===== config.mk =====
export PLATFORM = asap7
export DESIGN_NAME = mul_shift_add
export DESIGN_NICKNAME = d
export VERILOG_FILES = /design/src/rtl/mul_shift_add.sv
export SDC_FILE = /design/constraint.sdc
export NUM_CORES = 1
export LEC_CHECK = 0
export BUFFER_PORTS_ARGS = -buffer_cell BUFx2_ASAP7_75t_R
export CAP_MARGIN = 20
export CORE_AREA = 3 3 11.9 14.2
export CORNER = TC
export DETAILED_ROUTE_END_ITERATION = 7
export DIE_AREA = 0 0 14.9 17.2
export PLACE_DENSITY = 0.78
export SKIP_CTS_REPAIR_TIMING = 1
export SLEW_MARGIN = 15
export SYNTH_ARGS = -nofsm -noshare
export SYNTH_HDL_FRONTEND = slang
export SYNTH_SLANG_ARGS = --single-unit

===== constraint.sdc =====
# times in ps, capacitances in fF
create_clock -name clk -period 1060 [get_ports clk]
set_input_delay 106 -clock clk [delete_from_list [all_inputs] [get_ports clk]]
set_output_delay 106 -clock clk [all_outputs]
set_load 5 [all_outputs]

===== src/rtl/mul_shift_add.sv =====
// Sequential 16x16 unsigned shift-and-add multiplier with valid/ready handshakes.
// One partial-product add per cycle through a single 16-bit ripple adder.

module adder (
    input  logic [15:0] a,
    input  logic [15:0] b,
    output logic [15:0] sum,
    output logic        carry
);

    logic [16:0] c;

    assign c[0] = 1'b0;

    genvar i;
    generate
        for (i = 0; i < 16; i++) begin : g_fa
            assign sum[i]   = a[i] ^ b[i] ^ c[i];
            assign c[i + 1] = (a[i] & b[i]) | (c[i] & (a[i] ^ b[i]));
        end
    endgenerate

    assign carry = c[16];

endmodule

module mul_shift_add (
    input  logic        clk,
    input  logic        rst_n,
    input  logic        in_valid,
    output logic        in_ready,
    input  logic [15:0] a,
    input  logic [15:0] b,
    output logic        out_valid,
    input  logic        out_ready,
    output logic [31:0] product
);

    typedef enum logic [1:0] {
        IDLE = 2'd0,
        RUN  = 2'd1,
        DONE = 2'd2
    } state_t;

    state_t      state_q, state_d;
    logic [15:0] mcand_q, mcand_d;
    logic [15:0] hi_q, hi_d;
    logic [15:0] lo_q, lo_d;
    logic [4:0]  cnt_q, cnt_d;

    logic [15:0] addSum;
    logic        addCarry;

    adder u_adder (
        .a     (hi_q),
        .b     (mcand_q),
        .sum   (addSum),
        .carry (addCarry)
    );

    always_ff @(posedge clk or negedge rst_n) begin
        if (!rst_n) begin
            state_q <= IDLE;
            mcand_q <= '0;
            hi_q    <= '0;
            lo_q    <= '0;
            cnt_q   <= '0;
        end else begin
            state_q <= state_d;
            mcand_q <= mcand_d;
            hi_q    <= hi_d;
            lo_q    <= lo_d;
            cnt_q   <= cnt_d;
        end
    end

    // The adder carry becomes bit 15 of the new high half, so no partial-sum bit is lost.
    always_comb begin
        state_d = state_q;
        mcand_d = mcand_q;
        hi_d    = hi_q;
        lo_d    = lo_q;
        cnt_d   = cnt_q;
        case (state_q)
            IDLE: begin
                if (in_valid) begin
                    mcand_d = a;
                    hi_d    = '0;
                    lo_d    = b;
                    cnt_d   = '0;
                    state_d = RUN;
                end
            end
            RUN: begin
                if (lo_q[0]) begin
                    {hi_d, lo_d} = {addCarry, addSum, lo_q[15:1]};
                end else begin
                    {hi_d, lo_d} = {1'b0, hi_q, lo_q[15:1]};
                end
                cnt_d = cnt_q + 5'd1;
                if (cnt_q == 5'd15) begin
                    state_d = DONE;
                end
            end
            DONE: begin
                if (out_ready) begin
                    state_d = IDLE;
                end
            end
            default: begin
                state_d = IDLE;
            end
        endcase
    end

    assign in_ready  = (state_q == IDLE);
    assign out_valid = (state_q == DONE);
    assign product   = out_valid ? {hi_q, lo_q} : 32'd0;

endmodule

==> summary by stage, run 1 <==
Clocking
Counting every sink on the clock net gives 55. Clock-pin slew was measured on the worst setup and hold paths at 32 ps. The clock reaches the later pin of the worst-skew pair after 61 ps. The cell at the root of the clock tree is BUFx4_ASAP7_75t_R. The clock passes through at most 2 buffers. The clock tree from TritonCTS is done.

Counting the buffers created by CTS gives 5. The H-tree depth is 2.

Placement
The weighted congestion at the end of routability-driven global placement is 0.514. Buffers placed on the I/O ports in this run total 69. The half-perimeter wire length of the detailed placement result is 744 um. The standard cell area after detailed placement is 54.3 um2.

Worst setup path
The endpoint identified for the worst register-to-register timing path is hi_q[14]$_DFFE_PN0P_. The most numerous cell type found on the critical path is FAx1_ASAP7_75t_R. The slowest stage of the critical path belongs to the cell DFFASRHQNx1_ASAP7_75t_R.

The data required time at the worst endpoint is 1099 ps. The path type of the worst setup path is reg2reg. The worst setup path is captured at a register.

On the worst path, the slowest cell contributes a delay of 79 ps. The reg-to-reg startpoint is hi_q[0]$_DFFE_PN0P_. The worst reg-to-reg setup slack is 241 ps. The launching element type of the critical path is a register. For the worst flop-to-flop path, the logic depth is 33. For the worst setup path, the data arrival time is 858 ps. The largest fanout of any net on the critical path is 4.

Routing
The residual DRC count is 0. The total number of vias is 3,206. The number of detailed-routing iterations run before antenna repair is 4.

The count of nets left with antenna violations once routing finished came out at 0. The ratio of routed vias to standard cells is 6.26. For this block, the initial DRC count from the detailed router was 102. The wire length reported by the detailed router is 993 um. The routed wirelength normalized by instance count is 1.94 um.

STA
The maximum clock rate is 1220 MHz. Setup repair after global routing left no endpoint under its margin. The final hold violation count came to 0.

The total negative slack is 0 ps. Between clock sinks in the finished design, the worst skew comes to 4.74 ps. The max-slew violation count is 0.

Setup violations remaining at the end of the flow were counted as 0. The transition time at the pin with the least slew margin is 202 ps. The post-layout minimum cycle time is 819 ps. The max-slew headroom at the worst pin is 0.370. The final clock period utilization by the worst path is 0.773.

Yosys
After synthesis the cells add up to 46.4 um2. Each instance of the synthesized netlist takes up on average 0.147 um2. Of the post-synthesis cell area, the dominant cell type holds 0.449. The synthesis warning total is 1. The fraction of the yosys area taken by sequential cells is 0.449.

Of all cell types, the one taking the most synthesized area is DFFASRHQNx1_ASAP7_75t_R. Sorting the synthesized cells by area gives the leading types as DFFASRHQNx1_ASAP7_75t_R 45%, NOR2x1_ASAP7_75t_R 9.2%, FAx1_ASAP7_75t_R 6.6%. The synthesized instance count is 316. The number of different library cells used by synthesis comes to 26. The synthesized design contains 55 register bits.

GRT
The total global routing overflow is 0. The overall global routing resource usage is 0.0468. The number of global-route vias before repair is 3,070. Entering global routing, the biggest net connects 56 pins.

The wire length of the first global-routing pass is 1.58 mm.

Final layout
The repair_antennas step left the layout with diodes totalling 0. The sequential standard cell area is 20.8 um2. The area growth from synthesis to layout is 20.9%.

The finished cells cover 56.1 um2. The area used by multi-input combinational logic is 21.8 um2. The filler cells instantiated in the layout total 531.

The number of nets in the final layout is 482. The fraction of final layout cells sized beyond drive strength 1 is 0.292.

Floorplan
The die footprint is 256 um2. After floorplanning, the core was divided into 40 placement rows. The die outline width is 14.9 um. The core region area is 95.6 um2. The die height is 17.2 um. The initial utilization of the core area, before any placement, comes to 0.485. For this design the top-level I/O count stands at 70.

Pwr
The leakage power is 35.3 nW. Dividing total power by cell area gives a power density of 6970 nW/um2. The highest ir drop seen on vdd is 0.00170 V. The power consumption is 0.391 mW.

Status
The flow ran to the end, and the final reports show no timing, DRC or antenna violations.

Job
The number of max-capacitance violations reported is 0.

Hold path
The tightest min-delay check is of the in2async type.
[cells in the final DEF, fill, tap and decap left out, types with 2 or more instances in the layout]
cell	n
XNOR2x2_ASAP7_75t_R	2
OA21x2_ASAP7_75t_R	17
DFFASRHQNx1_ASAP7_75t_R	55
BUFx6f_ASAP7_75t_R	2
AO21x1_ASAP7_75t_R	20
BUFx3_ASAP7_75t_R	2
OR2x2_ASAP7_75t_R	4
AND3x1_ASAP7_75t_R	3
INVx1_ASAP7_75t_R	36
AO32x1_ASAP7_75t_R	3
INVx5_ASAP7_75t_R	2
OAI22x1_ASAP7_75t_R	15
NAND2x1_ASAP7_75t_R	18
TIEHIx1_ASAP7_75t_R	55
NOR2x1_ASAP7_75t_R	49
OR3x1_ASAP7_75t_R	17
OA211x2_ASAP7_75t_R	15
BUFx2_ASAP7_75t_R	69
FAx1_ASAP7_75t_R	15
OAI21x1_ASAP7_75t_R	2
BUFx16f_ASAP7_75t_R	2
AND2x2_ASAP7_75t_R	3
AOI21x1_ASAP7_75t_R	16
BUFx4_ASAP7_75t_R	5
[state kept, by name (all words and copies together), names as in the netlist]
| name | count |
|---|---|
| cnt_q | 5 |
| mcand_q | 16 |
| state_q | 2 |
| lo_q | 16 |
| hi_q | 16 |
[per-stage QoR]
step | setup WS (ps) | hold slack (ps) | instances | utilization
2_1_floorplan | 281 | 59.1 | 370 | -
3_3_place_gp | 256 | 61.7 | 500 | 0.568
3_5_place_dp | 239 | 62.3 | 500 | 0.568
4_1_cts | 229 | 60.1 | 508 | 0.577
5_1_grt | 199 | 33.7 | 512 | 0.587
6_report | 241 | 35.2 | 512 | 0.587
[area by class of cell]
cell class | instances | area share
multi-input cells | 201 | 0.388
flip-flops and latches | 55 | 0.372
repair buffers | 75 | 0.109
tie cells | 55 | 0.0429
well taps | 80 | 0.0416
inverters | 38 | 0.0309
clock buffers | 6 | 0.0127
clock inverters | 2 | 0.00312
[critical path: cells and delay by family (launching register included)]
| family | cells | cell delay (ps) |
|---|---|---|
| flip-flops | 1 | 79 |
| AND/OR/NAND/NOR | 2 | 47 |
| adder cells (fa/ha/maj) | 15 | 371 |
| buffers and inverters | 14 | 264 |
| AO/OA/AOI/OAI | 2 | 34 |
[Yosys cell counts, drive strengths merged]
master     number
DFFASRHQN      55
NOR2           49
INV            38
BUF            21
AO21           20
NAND2          18
OA21           17
OR3            17
AOI21          16
FA             15
OA211          15
OAI22          15
OR2             4
AND2            3
AND3            3
AO32            3
OAI21           2
XNOR2           2
NOR3            1
OR5             1
TIEHI           1
[per-layer routing]
metal / global-route usage / wire (um)
M2: 0.0897 / 321
M3: 0.0866 / 463
M4: 0.0318 / 141
M5: 0.0235 / 65
M6: 0 / 0
M7: 0 / 0
[how the worst max path moves through the flow]
| stage | start | to | slack, ps |
|---|---|---|---|
| 2_1_floorplan | hi_q[0]$_DFFE_PN0P_ | hi_q[14]$_DFFE_PN0P_ | 281 |
| 3_3_place_gp | hi_q[0]$_DFFE_PN0P_ | hi_q[14]$_DFFE_PN0P_ | 256 |
| 3_5_place_dp | hi_q[0]$_DFFE_PN0P_ | hi_q[14]$_DFFE_PN0P_ | 239 |
| 4_1_cts | hi_q[0]$_DFFE_PN0P_ | hi_q[14]$_DFFE_PN0P_ | 229 |
| 5_1_grt | hi_q[0]$_DFFE_PN0P_ | hi_q[14]$_DFFE_PN0P_ | 199 |
| 6_report | hi_q[0]$_DFFE_PN0P_ | hi_q[14]$_DFFE_PN0P_ | 241 |
[report_power, final]
group | internal, mW | switching [mW]
registers | 0.106 | 0.0448
clock network | 0.0136 | 0.0204
logic | 0.111 | 0.0948
total | 0.231 | 0.160
[cells by family after synthesis]
logic type / Yosys count / share of synthesized area
flops: 55 / 0.449
compound gates: 88 / 0.213
fa+ha+maj: 15 / 0.0660
simple gates: 96 / 0.183
other cells: 1 / 0.000943
buf+inv: 59 / 0.0811
xor+xnor: 2 / 0.00691
Note: power is estimated with default switching activity, not from simulation.
==> run 2, diff against run 1 <==
==> constraint.sdc (replaced) <==
# times in ps, capacitances in fF
create_clock -name clk -period 860 [get_ports clk]
set_input_delay 86 -clock clk [delete_from_list [all_inputs] [get_ports clk]]
set_output_delay 86 -clock clk [all_outputs]
set_load 5 [all_outputs]
==> summary by stage, run 2 (synthesized netlist as in run 1, its figures left out) <==
Floorplan
The total I/O pin count is 70 (unchanged). The effective utilization at floorplan is 0.485 (unchanged). The die footprint is 256 um2 (unchanged). The row count was 40 (unchanged). The die height was 17.2 um (unchanged). The core region area was 95.6 um2 (unchanged). The die outline width came to 14.9 um (unchanged).

Worst setup path
The endpoint type of the worst setup path is a register (unchanged). The dominant delay contributor by cell family on the critical path is adder cells (unchanged). The data required time at the worst endpoint is 898 ps (was 1099 ps). The largest fanout of any net on the critical path came to 4 (unchanged).

The launching element type of the critical path is a register (unchanged). The path type of the worst setup path is reg2reg (unchanged). The cell with the most instances on the worst path is FAx1_ASAP7_75t_R (unchanged). The maximum cell stage delay along the critical path is 79 ps (about the same). The number of buffers and inverters on the critical path is 14 (unchanged). The critical path arrival came to 848 ps (was 858 ps).

The cell at the slowest stage of the critical path is DFFASRHQNx1_ASAP7_75t_R (unchanged).

GRT
The total global routing overflow came to 0 (unchanged). The overall global routing resource usage is 0.0475 (was 0.0468). The pin count of the biggest net entering global routing is 56 (unchanged).

The number of global-route vias before repair was 3,082 (was 3,070). The wire length of the first global-routing pass is 1.60 mm (was 1.58 mm).

Clocking
The TritonCTS sink count was 55 (unchanged). The clock tree buffer depth was 2 (unchanged). The cell at the root of the clock tree is BUFx4_ASAP7_75t_R (unchanged). The H-tree depth is 2 (unchanged). The insertion delay of the later-clocked pin in the worst-skew pair came to 61 ps (about the same). The total clock buffers created by CTS is 5 (unchanged). The clock tree from TritonCTS was done (unchanged). The post-CTS clock slew at the launch and capture registers of the worst setup and hold paths is 30 ps (was 32 ps).

Final layout
Top library cells by usage in the layout, fill and taps aside: 69 x BUFx2_ASAP7_75t_R, 55 x DFFASRHQNx1_ASAP7_75t_R, 55 x TIEHIx1_ASAP7_75t_R, 49 x NOR2x1_ASAP7_75t_R, 36 x INVx1_ASAP7_75t_R (unchanged). The commonest non-fill, non-tap cell in the layout is BUFx2_ASAP7_75t_R (unchanged). The final design instance area without fill is 55.5 um2 (was 56.1 um2). The number of diodes added for antenna fixing is 0 (unchanged). Largest registers: hi_q x16, lo_q x16, mcand_q x16 (unchanged). The fraction of final layout cells sized beyond drive strength 1 is 0.288 (was 0.292).

The number of nets in the final layout is 481 (was 482). The area growth from synthesis to layout came to 19.7% (was 20.9%).

Pwr
The net switching power is 0.194 mW (was 0.160 mW). The relative contribution of sequential cells to total power came to 0.388 (was 0.387). The relative contribution of the clock network to total power was 0.088 (was 0.087). The highest ir drop seen on vdd was 0.00218 V (was 0.00170 V). The power consumption is 0.481 mW (was 0.391 mW). The share of total power in combinational logic is 0.524 (was 0.526). The switching part of the total was 0.404 (was 0.410).

The power per unit of standard cell area is 8650 nW/um2 (was 6970 nW/um2). The internal power component came to 0.286 mW (was 0.231 mW). The leakage power was 34.4 nW (was 35.3 nW).

Placement
The half-perimeter wire length of the detailed placement result is 750 um (was 744 um). The standard cell area after detailed placement is 54.4 um2 (was 54.3 um2). The weighted congestion at the end of routability-driven global placement is 0.514 (about the same). The number of buffer cells added on primary ports came to 69 (unchanged).

Routing
The number of detailed-routing iterations run before antenna repair is 4 (unchanged). The total number of vias is 3,191 (was 3,206). The wire length reported by the detailed router is 997 um (was 993 um). The routed wirelength normalized by instance count is 1.95 um (was 1.94 um).

The residual DRC count is 0 (unchanged). The number of DRC markers in iteration 0 came to 116 (was 102). The ratio of routed vias to standard cells is 6.26 (about the same). The count of antenna-violating nets left after detailed routing came to 0 (unchanged).

STA
The max-slew violation count is 0 (unchanged). The final hold violation count is 0 (unchanged). The maximum clock rate was 1230 MHz (was 1220 MHz). The final clock period utilization by the worst path is 0.942 (was 0.773). The number of setup violations in the final report was 0 (unchanged). The minimum hold slack came to 42.0 ps (was 35.2 ps). The max-slew headroom at the worst pin is 0.367 (was 0.370). RSZ-0062 raised after global routing: no (unchanged). The post-layout minimum cycle time came to 810 ps (was 819 ps). The worst clock skew on the final layout came to 5.32 ps (was 4.74 ps). The transition time at the pin with the least slew margin came to 202 ps (about the same).

The total negative slack was 0 ps (unchanged).

Status
Result of the run: complete, no violations (unchanged).

Hold path
The path class of the lowest-slack min-delay path is in2reg (was in2async).

Job
The number of max-capacitance violations reported is 0 (unchanged).
run 2: per-stage QoR:
stage                util  setup slack, ps  std cells
floorplan               -             80.7        370
global placement    0.568             56.1        501
detailed placement  0.568             46.2        501
CTS                 0.578             38.2        508
global route        0.581             7.23        510
finish              0.581             50.1        510
run 2: routing by layer:
| layer | wire (um) | share of wire | global-route usage |
|---|---|---|---|
| M4 | 152 | 0.15 | 0.0340 |
| M6 | 0 | 0 | 0 |
| M3 | 472 | 0.47 | 0.0891 |
| M2 | 311 | 0.31 | 0.0910 |
| M7 | 0 | 0 | 0 |
| M5 | 59 | 0.059 | 0.0201 |
run 2: worst paths after layout:
| kind | depth (start not counted) | endpoint | startpoint | slack, ps |
|---|---|---|---|---|
| max in group asynchronous | 2 | cnt_q[0]$_DFFE_PN0P_ | rst_n | 752 |
| worst min register to register | 1 | lo_q[0]$_DFFE_PN0P_ | lo_q[0]$_DFFE_PN0P_ | 60 |
| worst min-delay path | 2 | mcand_q[14]$_DFFE_PN0P_ | a[14] | 42 |
| worst max register to register | 33 | hi_q[14]$_DFFE_PN0P_ | hi_q[0]$_DFFE_PN0P_ | 50 |
| worst max-delay path | 33 | hi_q[14]$_DFFE_PN0P_ | hi_q[0]$_DFFE_PN0P_ | 50 |
| min in group asynchronous | 2 | mcand_q[15]$_DFFE_PN0P_ | rst_n | 61 |
run 2: cell type report:
type                            count  area [um2]
Sequential cell                    55        20.8
Inverter                           38        1.74
Multi-Input combinational cell    201        21.8
Tap cell                           80        2.33
Clock buffer                        7       0.889
Fill cell                         539        40.1
Tie cell                           55        2.41
Timing Repair Buffer               74        5.58
run 2: power groups by stage:
| stage | registers [mW] | clock network (mW) | logic [mW] |
|---|---|---|---|
| final | 0.187 | 0.0421 | 0.252 |
| after global routing | 0.190 | 0.0439 | 0.266 |
| after CTS | 0.187 | 0.0424 | 0.249 |
| after detailed placement | 0.189 | 0 | 0.249 |
| after global placement | 0.189 | 0 | 0.244 |
| after floorplan | 0.181 | 0 | 0.239 |
==> run 3, diff against run 2 <==
--- a/config.mk
+++ b/config.mk
@@ -5,13 +5,14 @@
 export SDC_FILE = /design/constraint.sdc
 export NUM_CORES = 1
 export LEC_CHECK = 0
+export ABC_AREA = 1
 export BUFFER_PORTS_ARGS = -buffer_cell BUFx2_ASAP7_75t_R
 export CAP_MARGIN = 20
-export CORE_AREA = 3 3 11.9 14.2
+export CORE_AREA = 3 3 12.1 14.6
 export CORNER = TC
 export DETAILED_ROUTE_END_ITERATION = 7
-export DIE_AREA = 0 0 14.9 17.2
-export PLACE_DENSITY = 0.78
+export DIE_AREA = 0 0 15.1 17.6
+export PLACE_DENSITY = 0.8
 export SKIP_CTS_REPAIR_TIMING = 1
 export SLEW_MARGIN = 15
 export SYNTH_ARGS = -nofsm -noshare
==> constraint.sdc (replaced) <==
# times in ps, capacitances in fF
create_clock -name clk -period 730 [get_ports clk]
set_input_delay 73 -clock clk [delete_from_list [all_inputs] [get_ports clk]]
set_output_delay 73 -clock clk [all_outputs]
set_load 5 [all_outputs]
==> summary by stage, run 3 <==
Worst setup path
The startpoint of the worst setup timing path is mcand_q[0]$_DFFE_PN0P_ (was hi_q[0]$_DFFE_PN0P_). The cell at the slowest stage of the critical path is DFFASRHQNx1_ASAP7_75t_R (unchanged). The maximum cell stage delay along the critical path was 65 ps (was 79 ps).

The largest fanout of any net on the critical path was 2 (was 4). The data required time at the worst endpoint came to 768 ps (was 898 ps). The critical path arrival came to 839 ps (was 848 ps). The reg-to-reg startpoint was mcand_q[0]$_DFFE_PN0P_ (was hi_q[0]$_DFFE_PN0P_). The launching element type of the critical path was a register (unchanged). The cell with the most instances on the worst path is FAx1_ASAP7_75t_R (unchanged). The path type of the worst setup path was reg2reg (unchanged). The endpoint type of the worst setup path was a register (unchanged).

GRT
The total global routing overflow is 0 (unchanged). The overall global routing resource usage is 0.0478 (was 0.0475). The wire length of the first global-routing pass came to 1.64 mm (was 1.60 mm). The pin count of the biggest net entering global routing is 56 (unchanged). The number of global-route vias before repair is 3,178 (was 3,082).

Routing
The total routed wire length on the M2 layer is 347 um (was 311 um). The routed wirelength normalized by instance count is 1.91 um (was 1.95 um). The number of detailed-routing iterations run before antenna repair came to 4 (unchanged). The count of antenna-violating nets left after detailed routing came to 0 (unchanged). The number of DRC markers in iteration 0 was 94 (was 116). The total length of routed M4 wires is 181 um (was 152 um). The wire length reported by the detailed router is 1.06 mm (was 997 um).

The residual DRC count is 0 (unchanged). The ratio of routed vias to standard cells is 6.04 (was 6.26). The detailed-routed wire length on M3 was 479 um (was 472 um). The total number of vias is 3,350 (was 3,191).

Floorplan
The core region area came to 103 um2 (was 95.6 um2). The die footprint is 266 um2 (was 256 um2). The effective utilization at floorplan is 0.480 (was 0.485). The die height came to 17.6 um (was 17.2 um). The total I/O pin count was 70 (unchanged). The row count is 42 (was 40).

The die outline width is 15.1 um (was 14.9 um).

STA
The number of setup violations in the final report is 3 (was 0). The total negative slack is -132 ps (was 0 ps). The maximum clock rate is 1250 MHz (was 1230 MHz).

The max-slew headroom at the worst pin came to 0.458 (was 0.367). The final clock period utilization by the worst path is 1.10 (was 0.942). The final critical-path setup slack was -71.4 ps (was 50.1 ps). The max-slew violation count came to 0 (unchanged). RSZ-0062 raised after global routing: yes (was no). The transition time at the pin with the least slew margin was 173 ps (was 202 ps).

The post-layout minimum cycle time came to 801 ps (was 810 ps). The final hold violation count was 0 (unchanged). The worst clock skew on the final layout is 3.98 ps (was 5.32 ps).

Hold path
The path class of the lowest-slack min-delay path is in2async (was in2reg).

Yosys
The share of flip-flops with an asynchronous set or reset after synthesis came to 1.00 (unchanged). The adder and majority cell fraction of the synthesized area is 0.0621 (was 0.0660). The largest family of logic cells by synthesized area was simple AND/OR/NAND/NOR gates (was compound AO/OA/AOI/OAI gates). The fraction of the yosys area taken by sequential cells came to 0.423 (was 0.449). The area share of the largest cell type after synthesis is 0.423 (was 0.449). The most frequently used flop master after synthesis is DFFASRHQNx1_ASAP7_75t_R (unchanged). The compound-cell area share of the yosys netlist came to 0.190 (was 0.213). The post-synthesis register bit count is 55 (unchanged). The summed instance area of the synthesized netlist is 49.3 um2 (was 46.4 um2). The largest area contributor in the netlist is DFFASRHQNx1_ASAP7_75t_R (unchanged). The count of distinct cell types in the synthesized netlist came to 27 (was 26). Top area cells in the synthesized netlist: DFFASRHQNx1_ASAP7_75t_R 42%, NOR2x1_ASAP7_75t_R 12%, AO21x1_ASAP7_75t_R 8.7% (was DFFASRHQNx1_ASAP7_75t_R 45%, NOR2x1_ASAP7_75t_R 9.2%, FAx1_ASAP7_75t_R 6.6%). The share of synthesized cell area in and, or, nand and nor gates is 0.206 (was 0.183). The synthesis warning total is 1 (unchanged).

The post-synthesis share of cell area spent on xor and xnor gates is 0.00650 (was 0.00691). The post-synthesis average cell area is 0.139 um2 (was 0.147 um2). The synthesized instance count is 354 (was 316).

The most common cell in the netlist was NOR2x1_ASAP7_75t_R (was DFFASRHQNx1_ASAP7_75t_R). Most frequent cells after synthesis: 68 x NOR2x1_ASAP7_75t_R, 55 x DFFASRHQNx1_ASAP7_75t_R, 51 x INVx1_ASAP7_75t_R, 49 x AO21x1_ASAP7_75t_R, 34 x AND3x1_ASAP7_75t_R (was 55 x DFFASRHQNx1_ASAP7_75t_R, 49 x NOR2x1_ASAP7_75t_R, 36 x INVx1_ASAP7_75t_R, 20 x AO21x1_ASAP7_75t_R, 18 x NAND2x1_ASAP7_75t_R).

Pwr
The power per unit of standard cell area is 10,500 nW/um2 (was 8650 nW/um2). The highest ir drop seen on vdd is 0.00305 V (was 0.00218 V). The leakage power is 37.5 nW (was 34.4 nW).

Clocking
The clock tree buffer depth was 2 (unchanged). The cell at the root of the clock tree is BUFx4_ASAP7_75t_R (unchanged). The insertion delay of the later-clocked pin in the worst-skew pair is 59 ps (was 61 ps).

The TritonCTS sink count is 55 (unchanged). The clock tree from TritonCTS is done (unchanged). The H-tree depth is 2 (unchanged). The total clock buffers created by CTS is 5 (unchanged).

The post-CTS clock slew at the launch and capture registers of the worst setup and hold paths is 28 ps (was 30 ps).

Final layout
The fraction of final layout cells sized beyond drive strength 1 was 0.217 (was 0.288). The commonest non-fill, non-tap cell in the layout was BUFx2_ASAP7_75t_R (unchanged). The final design instance area without fill is 58.4 um2 (was 55.5 um2). The number of nets in the final layout is 523 (was 481).

The number of diodes added for antenna fixing is 0 (unchanged). The area growth from synthesis to layout is 18.3% (was 19.7%). Top library cells by usage in the layout, fill and taps aside: 70 x BUFx2_ASAP7_75t_R, 68 x NOR2x1_ASAP7_75t_R, 55 x DFFASRHQNx1_ASAP7_75t_R, 55 x TIEHIx1_ASAP7_75t_R, 51 x INVx1_ASAP7_75t_R (was 69 x BUFx2_ASAP7_75t_R, 55 x DFFASRHQNx1_ASAP7_75t_R, 55 x TIEHIx1_ASAP7_75t_R, 49 x NOR2x1_ASAP7_75t_R, 36 x INVx1_ASAP7_75t_R). Largest registers: hi_q x16, lo_q x16, mcand_q x16 (unchanged).

Placement
The half-perimeter wire length of the detailed placement result was 794 um (was 750 um). The weighted congestion at the end of routability-driven global placement is 0.513 (was 0.514). The standard cell area after detailed placement is 56.9 um2 (was 54.4 um2).

The number of buffer cells added on primary ports is 69 (unchanged).

Job
The number of max-capacitance violations reported is 0 (unchanged).

Status
Result of the run: finished with violations (was complete, no violations). The final reports fail on setup timing.
-- run 3: final cells by class --
class                   instances  area (um2)
well taps                      84        2.45
repair buffers                 82        6.75
tie cells                      55        2.41
multi-input cells             219        22.9
flip-flops and latches         55        20.8
inverters                      54        2.45
clock buffers                   6       0.583
fillers                       550        44.5
-- run 3: per-stage QoR --
stage | cells | setup slack (ps) | hold WS [ps] | utilization | power, mW
2_1_floorplan | 408 | -47.1 | 51.8 | - | 0.550
3_5_place_dp | 545 | -73.6 | 72.6 | 0.553 | 0.568
6_report | 555 | -71.4 | 5.15 | 0.567 | 0.611
3_3_place_gp | 545 | -59.3 | 70.7 | 0.553 | 0.560
5_1_grt | 555 | -112 | 3.70 | 0.567 | 0.637
4_1_cts | 551 | -82.1 | 29.8 | 0.558 | 0.607
-- run 3: where the power goes --
group	switching, mW	leakage (nW)	internal, mW
combinational	0.197	27.1	0.164
sequential	0.0520	9.74	0.157
clock	0.0259	0.665	0.0139
total	0.275	37.5	0.336
-- run 3: path summary, 6_finish.rpt --
path                       cells after the start                 endpoint  slack, ps
min                                            1   mcand_q[7]$_DFFE_PN0P_          5
min in group clk                               2   mcand_q[6]$_DFFE_PN0P_         30
max reg2reg                                   33     hi_q[14]$_DFFE_PN0P_        -71
max                                           33     hi_q[14]$_DFFE_PN0P_        -71
min reg2reg                                    2     lo_q[13]$_DFFE_PN0P_         71
max in group asynchronous                      3  mcand_q[12]$_DFFE_PN0P_        630
-- run 3: logic make-up (layout without fill, tap and decap cells) --
kind of cell | Yosys count | count (layout)
compound gates | 89 | 89
xor+xnor | 2 | 2
fa+ha+maj | 15 | 15
buf+inv | 79 | 142
flops | 55 | 55
other cells | 1 | 55
simple gates | 113 | 113
-- run 3: worst max-delay path, delay by kind of cell (launching register included) --
| family | cells | cell delay [ps] |
|---|---|---|
| compound gates | 2 | 40 |
| fa+ha+maj | 15 | 367 |
| buf+inv | 14 | 261 |
| flops | 1 | 65 |
| simple gates | 2 | 46 |
-- run 3: metal layers --
metal | vias up | share of wire | track usage
M1 | 1272 | - | -
M2 | 1824 | 0.33 | 0.0939
M3 | 221 | 0.45 | 0.0856
M4 | 33 | 0.17 | 0.0383
M5 | 0 | 0.047 | 0.0184
M6 | 0 | 0 | 0
M7 | - | 0 | 0
